### src/rtl/nrz_line_decoder_pkg.sv
// Shared bit-sync definitions: line-code encodings, RNRZ descrambler taps,
// decoder FSM states and the per-symbol line-decode function.
package bitsync_pkg;

  typedef enum logic [1:0] {
    CODE_NRZL  = 2'b00,
    CODE_NRZM  = 2'b01,
    CODE_NRZS  = 2'b10,
    CODE_NRZLI = 2'b11
  } code_sel_t;

  localparam int RNRZ_TAP_A = 13;
  localparam int RNRZ_TAP_B = 14;
  localparam int RNRZ_LEN   = 15;

  // FILL: no real previous symbol yet; RUN: prev_h holds channel data.
  typedef enum logic {
    ST_FILL = 1'b0,
    ST_RUN  = 1'b1
  } dec_state_t;

  // Map hard decision h and the previous hard decision to a data bit.
  function automatic logic line_decode(input logic [1:0] sel, input logic h,
                                       input logic prev_h);
    logic d;
    d = h;
    case (sel)
      CODE_NRZL:  d = h;
      CODE_NRZM:  d = h ^ prev_h;
      CODE_NRZS:  d = ~(h ^ prev_h);
      CODE_NRZLI: d = ~h;
      default:    d = h;
    endcase
    return d;
  endfunction

endpackage

### src/rtl/nrz_line_decoder_if.sv
// Symbol-in / bit-out bus of the NRZ line decoder.
// Handshake: nrz_en is a one-cycle strobe qualifying nrz_i/code_sel/derand_on;
// there is no back-pressure, the decoder accepts a symbol every cycle.
// data_en is a one-cycle strobe qualifying data_o, one clock after nrz_en.
// low_density/fault_cnt are levels; fsm_state exposes the decoder FSM.
interface nrz_line_decoder_if;
  import bitsync_pkg::*;

  logic       nrz_en;
  logic [2:0] nrz_i;
  logic [1:0] code_sel;
  logic       derand_on;
  logic       data_o;
  logic       data_en;
  logic       low_density;
  logic [7:0] fault_cnt;
  dec_state_t fsm_state;

  modport master (
    output nrz_en, nrz_i, code_sel, derand_on,
    input  data_o, data_en, low_density, fault_cnt, fsm_state
  );

  modport slave (
    input  nrz_en, nrz_i, code_sel, derand_on,
    output data_o, data_en, low_density, fault_cnt, fsm_state
  );
endinterface

### src/rtl/nrz_line_decoder_derand.sv
// Self-synchronizing RNRZ-L descrambler (x^15+x^14+1). Output is combinational
// from the current bit so the decoder adds no latency; history shifts on every
// enabled bit even when bypassed so it is in sync when switched on.
module rnrz_derandomizer
  import bitsync_pkg::*;
(
  input  logic clk,
  input  logic rs,
  input  logic en,
  input  logic d,
  input  logic bypass,
  output logic q
);

  logic [RNRZ_LEN-1:0] sr;

  // Shift register of received (scrambled) bits.
  always_ff @(posedge clk) begin
    if (rs) begin
      sr <= '0;
    end else if (en) begin
      sr <= {sr[RNRZ_LEN-2:0], d};
    end
  end

  assign q = bypass ? d : (d ^ sr[RNRZ_TAP_A] ^ sr[RNRZ_TAP_B]);

endmodule

### src/rtl/nrz_line_decoder.sv
// NRZ-L/M/S line decoder with channel transition-density monitor.
// Optional RNRZ-L descrambler after the line decode when RNRZ_DERAND_EN is defined.
module nrz_line_decoder
  import bitsync_pkg::*;
#(
  parameter int WIN_LEN   = 256,
  parameter int WIN_W     = 8,
  parameter int MIN_TRANS = 16
) (
  input  logic            clk,
  input  logic            rs,
  nrz_line_decoder_if.slave bus
);

  dec_state_t       state_q, state_d;
  logic             prev_h;
  logic [WIN_W-1:0] win_cnt;
  logic [WIN_W:0]   trans_cnt;
  logic [WIN_W+1:0] total;
  logic             h, d_bit, bit_out, trans, win_end;
  logic             data_q, data_en_q, low_q;
  logic [7:0]       fault_q;

  assign h     = bus.nrz_i[2];
  assign d_bit = line_decode(bus.code_sel, h, prev_h);
  // In FILL prev_h is the reset value, not channel data, so no transition.
  assign trans   = (h ^ prev_h) & (state_q == ST_RUN);
  assign total   = {1'b0, trans_cnt} + {{(WIN_W+1){1'b0}}, trans};
  assign win_end = (win_cnt == WIN_W'(WIN_LEN - 1));

`ifdef RNRZ_DERAND_EN
  logic unused_soft;
  assign unused_soft = ^bus.nrz_i[1:0];

  rnrz_derandomizer u_derand (
    .clk    (clk),
    .rs     (rs),
    .en     (bus.nrz_en),
    .d      (d_bit),
    .bypass (~bus.derand_on),
    .q      (bit_out)
  );
`else
  logic unused_soft;
  assign unused_soft = ^{bus.nrz_i[1:0], bus.derand_on};
  assign bit_out     = d_bit;
`endif

  // FSM state register.
  always_ff @(posedge clk) begin
    if (rs) state_q <= ST_FILL;
    else    state_q <= state_d;
  end

  // FSM next state: first accepted symbol leaves FILL.
  always_comb begin
    state_d = state_q;
    if (bus.nrz_en && state_q == ST_FILL) state_d = ST_RUN;
  end

  // Decoded bit output register and symbol history.
  always_ff @(posedge clk) begin
    if (rs) begin
      data_q    <= 1'b0;
      data_en_q <= 1'b0;
      prev_h    <= 1'b0;
    end else begin
      data_en_q <= bus.nrz_en;
      if (bus.nrz_en) begin
        data_q <= bit_out;
        prev_h <= h;
      end
    end
  end

  // Transition-density window: count, then judge on the window's last symbol.
  always_ff @(posedge clk) begin
    if (rs) begin
      win_cnt   <= '0;
      trans_cnt <= '0;
      low_q     <= 1'b0;
      fault_q   <= 8'd0;
    end else if (bus.nrz_en) begin
      if (win_end) begin
        win_cnt   <= '0;
        trans_cnt <= '0;
        low_q     <= (total < (WIN_W+2)'(MIN_TRANS));
        if (total < (WIN_W+2)'(MIN_TRANS) && fault_q != 8'hFF) begin
          fault_q <= fault_q + 8'd1;
        end
      end else begin
        win_cnt <= win_cnt + 1'b1;
        if (trans && trans_cnt != '1) trans_cnt <= trans_cnt + 1'b1;
      end
    end
  end

  assign bus.data_o      = data_q;
  assign bus.data_en     = data_en_q;
  assign bus.low_density = low_q;
  assign bus.fault_cnt   = fault_q;
  assign bus.fsm_state   = state_q;

endmodule
### src/flat_wrapper.sv
// flat-port wrapper written by rule: the top's interface ports become plain ports
module nrz_line_decoder_flat import bitsync_pkg::*;
#(
  parameter int WIN_LEN   = 256,
  parameter int WIN_W     = 8,
  parameter int MIN_TRANS = 16
)
  (clk, rs, bus_nrz_en, bus_nrz_i, bus_code_sel, bus_derand_on, bus_data_o, bus_data_en, bus_low_density, bus_fault_cnt, bus_fsm_state);
  nrz_line_decoder_if bus_i ();
  input  logic clk;
  input  logic rs;
  input wire logic [$bits(bus_i.nrz_en)-1:0] bus_nrz_en;
  input wire logic [$bits(bus_i.nrz_i)-1:0] bus_nrz_i;
  input wire logic [$bits(bus_i.code_sel)-1:0] bus_code_sel;
  input wire logic [$bits(bus_i.derand_on)-1:0] bus_derand_on;
  output wire logic [$bits(bus_i.data_o)-1:0] bus_data_o;
  output wire logic [$bits(bus_i.data_en)-1:0] bus_data_en;
  output wire logic [$bits(bus_i.low_density)-1:0] bus_low_density;
  output wire logic [$bits(bus_i.fault_cnt)-1:0] bus_fault_cnt;
  output wire logic [$bits(bus_i.fsm_state)-1:0] bus_fsm_state;
  assign bus_i.nrz_en = bus_nrz_en;
  assign bus_i.nrz_i = bus_nrz_i;
  assign bus_i.code_sel = bus_code_sel;
  assign bus_i.derand_on = bus_derand_on;
  assign bus_data_o = bus_i.data_o;
  assign bus_data_en = bus_i.data_en;
  assign bus_low_density = bus_i.low_density;
  assign bus_fault_cnt = bus_i.fault_cnt;
  assign bus_fsm_state = bus_i.fsm_state;
  nrz_line_decoder #(.WIN_LEN(WIN_LEN), .WIN_W(WIN_W), .MIN_TRANS(MIN_TRANS)) u_core (.clk(clk), .rs(rs), .bus(bus_i));
endmodule
### config.mk
export PLATFORM = asap7
export DESIGN_NAME = nrz_line_decoder_flat
export DESIGN_NICKNAME = d
export VERILOG_FILES = /design/src/rtl/nrz_line_decoder_pkg.sv /design/src/rtl/nrz_line_decoder_if.sv /design/src/rtl/nrz_line_decoder_derand.sv /design/src/rtl/nrz_line_decoder.sv /design/src/flat_wrapper.sv
export SDC_FILE = /design/constraint.sdc
export NUM_CORES = 1
export LEC_CHECK = 0
export BUFFER_PORTS_ARGS = -buffer_cell BUFx2_ASAP7_75t_R
export CORE_MARGIN = 1
export CORE_UTILIZATION = 35
export CORNER = BC
export CTS_CLUSTER_DIAMETER = 15
export DETAILED_ROUTE_END_ITERATION = 7
export SKIP_CTS_REPAIR_TIMING = 1
export SYNTH_ARGS = -nofsm -noshare
export SYNTH_HDL_FRONTEND = slang
export SYNTH_SLANG_ARGS = --single-unit
### constraint.sdc
# times in ps, capacitances in fF
create_clock -name clk -period 230 [get_ports clk]
set_input_delay 11.5 -clock clk [delete_from_list [all_inputs] [get_ports clk]]
set_output_delay 11.5 -clock clk [all_outputs]
set_load 0.5 [all_outputs]
==> reports/qor.yml, run 1 <==
syn_inst: 171
p_seq_share_pct: 54.3
start_kind: "flop"
slowest_delay_ps: 51
drv_cap: 0
finClkSkew_ps: 2.91
synthesis.nets: 180
clock-root-buffer: "BUFx2"
finalSetupViolCount: 0
numClockSinks: 30
cts_buffer_depth: 2
drt_wl_total_um: 346
tightest_slew_ps: 101
fin_crit_ps: 199
ys_top_cells_by_area: "DFFHQNx1 (40%), OR4x1 (5.1%), INVx1 (5.0%)"
clock_power_share_pct: 37.8
ios: 21
path_delay_family: "simple AND/OR/NAND/NOR gates"
critPathBufInv: 0
worst-setup-path-type: "flop to flop"
seqCellArea_um2: 8.75
tritoncts: "built"
dieHeight_um: 9.92
p_leak_nw: 15.2
peakVddDrop_v: 0.00397
drt-initial-drc-count: 24
period_share_pct: 86.5
grt.total_usage_pct: 4.40
syn_area_um2: 22.0
powerDensity_nw_per_um2: 14700
multi_input_area_um2: 11.6
ant_nets: 0
syn_avg_cell_area_um2: 0.128
overflow: 0
vias: 1449
die_x_um: 9.92
fin_area_um2: 25.6
yosysTopAreaCell: "DFFHQNx1"
grt_pass1_vias: 1292
cp.arrival_ps: 227
n_antenna_cell: 0
fin_nets: 203
required_ps: 258
areaGrowthSynthToFinish_pct: 16.7
netSwitchingFraction_pct: 22.9
dp_hpwl_um: 257
drv_slew: 0
hold_violations: 0
synth_seq_cells: 30
cp_slowest_cell: "DFFHQNx1"
rsz0062_at_grt: "false"
max_freq_ghz: 5.02
grt_start_max_net_pins: 20
htreeDepth: 2
postPlaceCellArea_um2: 24.5
p_sw_w: 0.0000864
gp_congestion: 0.488
yosysWarnings: 1
status: "finished, final reports clean"
cts_buffers: 5
die-area_um2: 98.4
fillers: 325
start_util_pct: 35.6
via_per_inst: 5.73
min_path_type: "input pin to flop"
place_ws_ps: 31.7
worst_slack_ps: 30.9
totalNegativeSetupSlack_ps: 0
dr.pass1.iters: 2
intPower_w: 0.000290
critPathMaxFanout: 8
ys_seq_area_share_pct: 39.8
clock_latency_ps: 37
yosysTopAreaCellShare_pct: 39.8
timing.hold.ws_ps: 6.56
worst_setup_path_end_kind: "flop"
core_area_um2: 61.7
io_buffers: 17
path_cells: "OR4x1 > NOR3x1 > OR4x2 > OR5x1 > AOI21x1"
p_comb_share_pct: 7.9
rows: 29
drc: 0
grt_pass1_wl_um: 559
slew_headroom_pct: 68.3
drive_gt1_share_pct: 34.4
ys_types: 30
routedWlPerCell_um: 1.37
clk_pin_slew_worst_paths_ps: 21
-- cell type report --
| cell class | instances | share of cell area (%) |
|---|---|---|
| Multi-Input combinational cell | 109 | 45.4 |
| Inverter | 26 | 4.50 |
| Timing Repair Buffer | 22 | 6.32 |
| Clock buffer | 8 | 3.07 |
| Tap cell | 58 | 6.60 |
| Sequential cell | 30 | 34.1 |
-- final timing paths --
path / startpoint / endpoint / slack (ps) / cells past startpoint
worst max register to register: u_core.trans_cnt[0] / u_core.bus.fault_cnt[7] / 31 / 5
worst max-delay path: u_core.trans_cnt[0] / u_core.bus.fault_cnt[7] / 31 / 5
worst min-delay path: bus_nrz_en / u_core.bus.fsm_state / 7 / 3
worst min register to register: u_core.win_cnt[7] / u_core.win_cnt[7] / 36 / 1
-- metal layers --
| layer | track usage [%] | part of all wire [%] | wire, µm | vias up |
|---|---|---|---|---|
| M3 | 7.40 | 43 | 150 | 39 |
| M2 | 10.3 | 47 | 163 | 769 |
| M5 | 1.86 | 2.9 | 10 | 0 |
| M7 | 0 | 0 | 0 | - |
| M4 | 2.27 | 6.4 | 22 | 14 |
| M1 | - | - | - | 627 |
| M6 | 0 | 0 | 0 | 0 |
-- cell usage after synthesis, drive strengths merged --
cell type / count
AOI211: 3
INV: 26
AO21: 7
DFFHQN: 30
BUF: 6
NOR2: 5
OR3: 10
NOR3: 3
OA21: 7
AO32: 1
AND2: 10
OR2: 7
XNOR2: 3
AND3: 11
AND5: 1
AND4: 2
OR4: 13
AOI21: 4
NAND2: 7
OA211: 2
XOR2: 5
AOI221: 1
OR5: 3
OAI21: 4
-- cell families (layout without fill, tap and decap cells) --
group	after synthesis	after routing	synth area share (%)
DFF	30	30	39.8
buffers and inverters	32	56	7.24
AOI/OAI and AO/OA	29	29	15.2
and+or+nand+nor	72	72	31.7
xor gates and xnor gates	8	8	5.98
-- worst reg2reg max path, delay by kind of cell, from the launching register on --
kind	cells	stage delay, ps
simple gates	4	130
flops	1	51
compound gates	1	10
-- metrics by stage --
stage	std cells	util (%)	total power, W
3_3_place_gp	241	39.7	0.000241
4_1_cts	249	41.0	0.000378
2_1_floorplan	171	-	0.000235
6_report	253	41.5	0.000376
5_1_grt	253	41.5	0.000388
3_5_place_dp	241	39.7	0.000241
-- cell usage in the layout (no fill, tap or decap), types with 2 or more instances in the layout --
master | synthesis | routed
AND2x2 | 9 | 9
AND3x1 | 10 | 10
AND4x1 | 2 | 2
AO21x1 | 7 | 7
AOI211x1 | 3 | 3
AOI21x1 | 4 | 4
BUFx2 | 6 | 27
DFFHQNx1 | 30 | 30
INVx1 | 25 | 25
NAND2x1 | 7 | 7
NOR2x1 | 5 | 5
NOR3x1 | 3 | 3
OA211x2 | 2 | 2
OA21x2 | 7 | 7
OAI21x1 | 4 | 4
OR2x2 | 7 | 7
OR3x1 | 9 | 9
OR4x1 | 11 | 11
OR4x2 | 2 | 2
OR5x1 | 3 | 3
XNOR2x1 | 2 | 2
XOR2x2 | 5 | 5
-- registers in the layout, indices dropped and copies added, names as in the netlist --
signal and count:
u_core.bus.fsm_state 1, u_core.bus.fault_cnt 8, u_core.prev_h 1, u_core.bus.data_en 1, u_core.win_cnt 8, u_core.bus.low_density 1, u_core.bus.data_o 1, u_core.trans_cnt 9
-- power groups by stage --
stage               Sequential [W]  Combinational, W  Clock (W)
detailed placement        0.000212         0.0000284          0
global route              0.000205         0.0000311   0.000152
floorplan                 0.000210         0.0000249          0
CTS                       0.000204         0.0000285   0.000145
global placement          0.000212         0.0000283          0
finish                    0.000204         0.0000298   0.000142
Note: power is estimated with default switching activity, not from simulation.
==> run 2: changes to the inputs <==
--- a/config.mk
+++ b/config.mk
@@ -6,12 +6,13 @@
 export NUM_CORES = 1
 export LEC_CHECK = 0
 export BUFFER_PORTS_ARGS = -buffer_cell BUFx2_ASAP7_75t_R
+export CORE_ASPECT_RATIO = 2
 export CORE_MARGIN = 1
 export CORE_UTILIZATION = 35
 export CORNER = BC
 export CTS_CLUSTER_DIAMETER = 15
 export DETAILED_ROUTE_END_ITERATION = 7
-export SKIP_CTS_REPAIR_TIMING = 1
+export HOLD_SLACK_MARGIN = 8.0
 export SYNTH_ARGS = -nofsm -noshare
 export SYNTH_HDL_FRONTEND = slang
 export SYNTH_SLANG_ARGS = --single-unit
==> reports/qor.yml, run 2 (synthesized netlist as in run 1, its figures left out) <==
max_freq_ghz: 5.11  # +1.6%
dr.pass1.iters: 2  # unchanged
powerDensity_nw_per_um2: 15100  # +2.4%
intPower_w: 0.000315  # +8.6%
rows: 41  # +41%
finalSetupViolCount: 0  # unchanged
start_kind: "flop"
reg2reg_to: "u_core.bus.fault_cnt[7]"
status: "finished, final reports clean"
totalNegativeSetupSlack_ps: 0  # unchanged
clock-root-buffer: "BUFx4"
clock_latency_ps: 40  # +3 ps
io_buffers: 17  # unchanged
fin_crit_ps: 196  # -3.21 ps
htreeDepth: 2  # unchanged
numClockSinks: 30  # unchanged
grt_pass1_wl_um: 631  # +13%
p_seq_share_pct: 51.1  # -3.2 points
worst_slack_ps: 34.2  # +3.21 ps
critPathMaxFanout: 7  # -1
worstSetupStartpoint: "u_core.win_cnt[5]"
r2r_cells: 5  # unchanged
placedCellCount: 266  # +10%
place_ws_ps: 33.0  # +1.25 ps
dp_hpwl_um: 292  # +14%
crit_path_end: "u_core.bus.fault_cnt[7]"
tritoncts: "built"
drt-initial-drc-count: 61  # +150%
grt_start_max_net_pins: 20  # unchanged
p_comb_share_pct: 7.9  # about the same
slew_headroom_pct: 69.8  # +1.5 points
vias: 1481  # +2.2%
fin_cells: 280  # +11%
core_area_um2: 61.6  # -0.26%
hold_violations: 0  # unchanged
start_util_pct: 35.7  # +0.093 points
netSwitchingFraction_pct: 21.6  # -1.3 points
largest_reg_flops: 9  # unchanged
finClkSkew_ps: 1.88  # -1.04 ps
gp_congestion: 0.492  # +0.72%
p_sw_w: 0.0000868  # +0.53%
period_share_pct: 85.1  # -1.4 points
cts_buffers: 5  # unchanged
final_cell_mix: "DFFHQNx1 (30), INVx1 (25), BUFx2 (24), OR4x1 (11), AND3x1 (10)"
die_x_um: 7.60  # -23%
cp.arrival_ps: 227  # about the same
drt_wl_total_um: 382  # +10%
grt_pass1_vias: 1492  # +15%
min_path_type: "input pin to flop"
p_leak_nw: 15.5  # +2.5%
worst_setup_path_end_kind: "flop"
fin_nets: 206  # +1.5%
cts_buffer_depth: 2  # unchanged
drv_slew: 0  # unchanged
die-area_um2: 100  # +1.9%
dieHeight_um: 13.2  # +33%
timing.hold.ws_ps: 9.34  # +2.78 ps
cts_resized: 0
areaGrowthSynthToFinish_pct: 21.6
ant_nets: 0  # unchanged
final_common_cell: "DFFHQNx1"
peakVddDrop_v: 0.00655  # +65%
overflow: 0  # unchanged
rrSetupSlack_ps: 34  # +3 ps
ios: 21  # unchanged
drive_gt1_share_pct: 35.4  # +0.99 points
rsz0062_at_grt: "false"
drc: 0  # unchanged
regMostFlops: "u_core.trans_cnt"
clk_pin_slew_worst_paths_ps: 15  # -7 ps
r2r-start: "u_core.win_cnt[5]"
required_ps: 261  # +3 ps
grt.total_usage_pct: 4.82  # +0.42 points
routedWlPerCell_um: 1.36  # -0.24%
n_antenna_cell: 0  # unchanged
clock_power_share_pct: 41.1  # +3.3 points
via_per_inst: 5.29  # -7.6%
drv_cap: 0  # unchanged
worst-setup-path-type: "flop to flop"
tightest_slew_ps: 96.7  # -4.79 ps
## run 2: power by group through the flow
stage / clock [W] / combinational, W / sequential (W)
after global routing: 0.000175 / 0.0000332 / 0.000205
final: 0.000165 / 0.0000316 / 0.000205
after CTS: 0.000169 / 0.0000319 / 0.000205
after floorplan: 0 / 0.0000249 / 0.000210
after detailed placement: 0 / 0.0000295 / 0.000212
after global placement: 0 / 0.0000294 / 0.000212
## run 2: how the worst min path moves through the flow
stage,from,endpoint,slack (ps),depth (start not counted)
2_1_floorplan,bus_nrz_en,u_core.bus.data_en,14,1
3_3_place_gp,rs,u_core.bus.fault_cnt[7],28,2
3_5_place_dp,rs,u_core.trans_cnt[1],28,2
4_1_cts,rs,u_core.trans_cnt[1],9,4
5_1_grt,rs,u_core.trans_cnt[1],9,4
6_report,rs,u_core.trans_cnt[1],9,4
## run 2: stage by stage
step	cell area (µm²)	utilization (%)	total power, W
final	26.7	43.4	0.000402
after global routing	26.7	43.4	0.000414
after CTS	26.7	43.4	0.000406
after detailed placement	25.3	41.1	0.000241
after global placement	25.3	41.1	0.000241
after floorplan	22.0	-	0.000235
## run 2: cell type report
type | instances | area (µm²)
multi-input combinational | 109 | 11.6
tap | 82 | 2.39
fill | 359 | 34.9
sequential | 30 | 8.75
clock buffer | 8 | 0.933
timing repair buffer | 25 | 1.85
inverter | 26 | 1.15
## run 2: critical path, cell delays in order (launching register included)
cell      delay [ps]
DFFHQNx1          47
OR4x1             38
OR2x2             19
OR4x2             36
OR5x1             36
AOI21x1            9
## run 2: routing by layer
layer / vias to the layer above / track usage, % / routed length, µm
M1: 633 / - / -
M4: 9 / 1.31 / 17
M3: 36 / 11.5 / 221
M6: 0 / 0 / 0
M5: 0 / 2.23 / 11
M2: 803 / 8.07 / 131
M7: - / 0 / 0
## run 2: what timing repair did
item / CTS / global route
setup buffers: 0 / 0
endpoints found under the hold margin: 9 / 0
hold buffers: 6 / 0
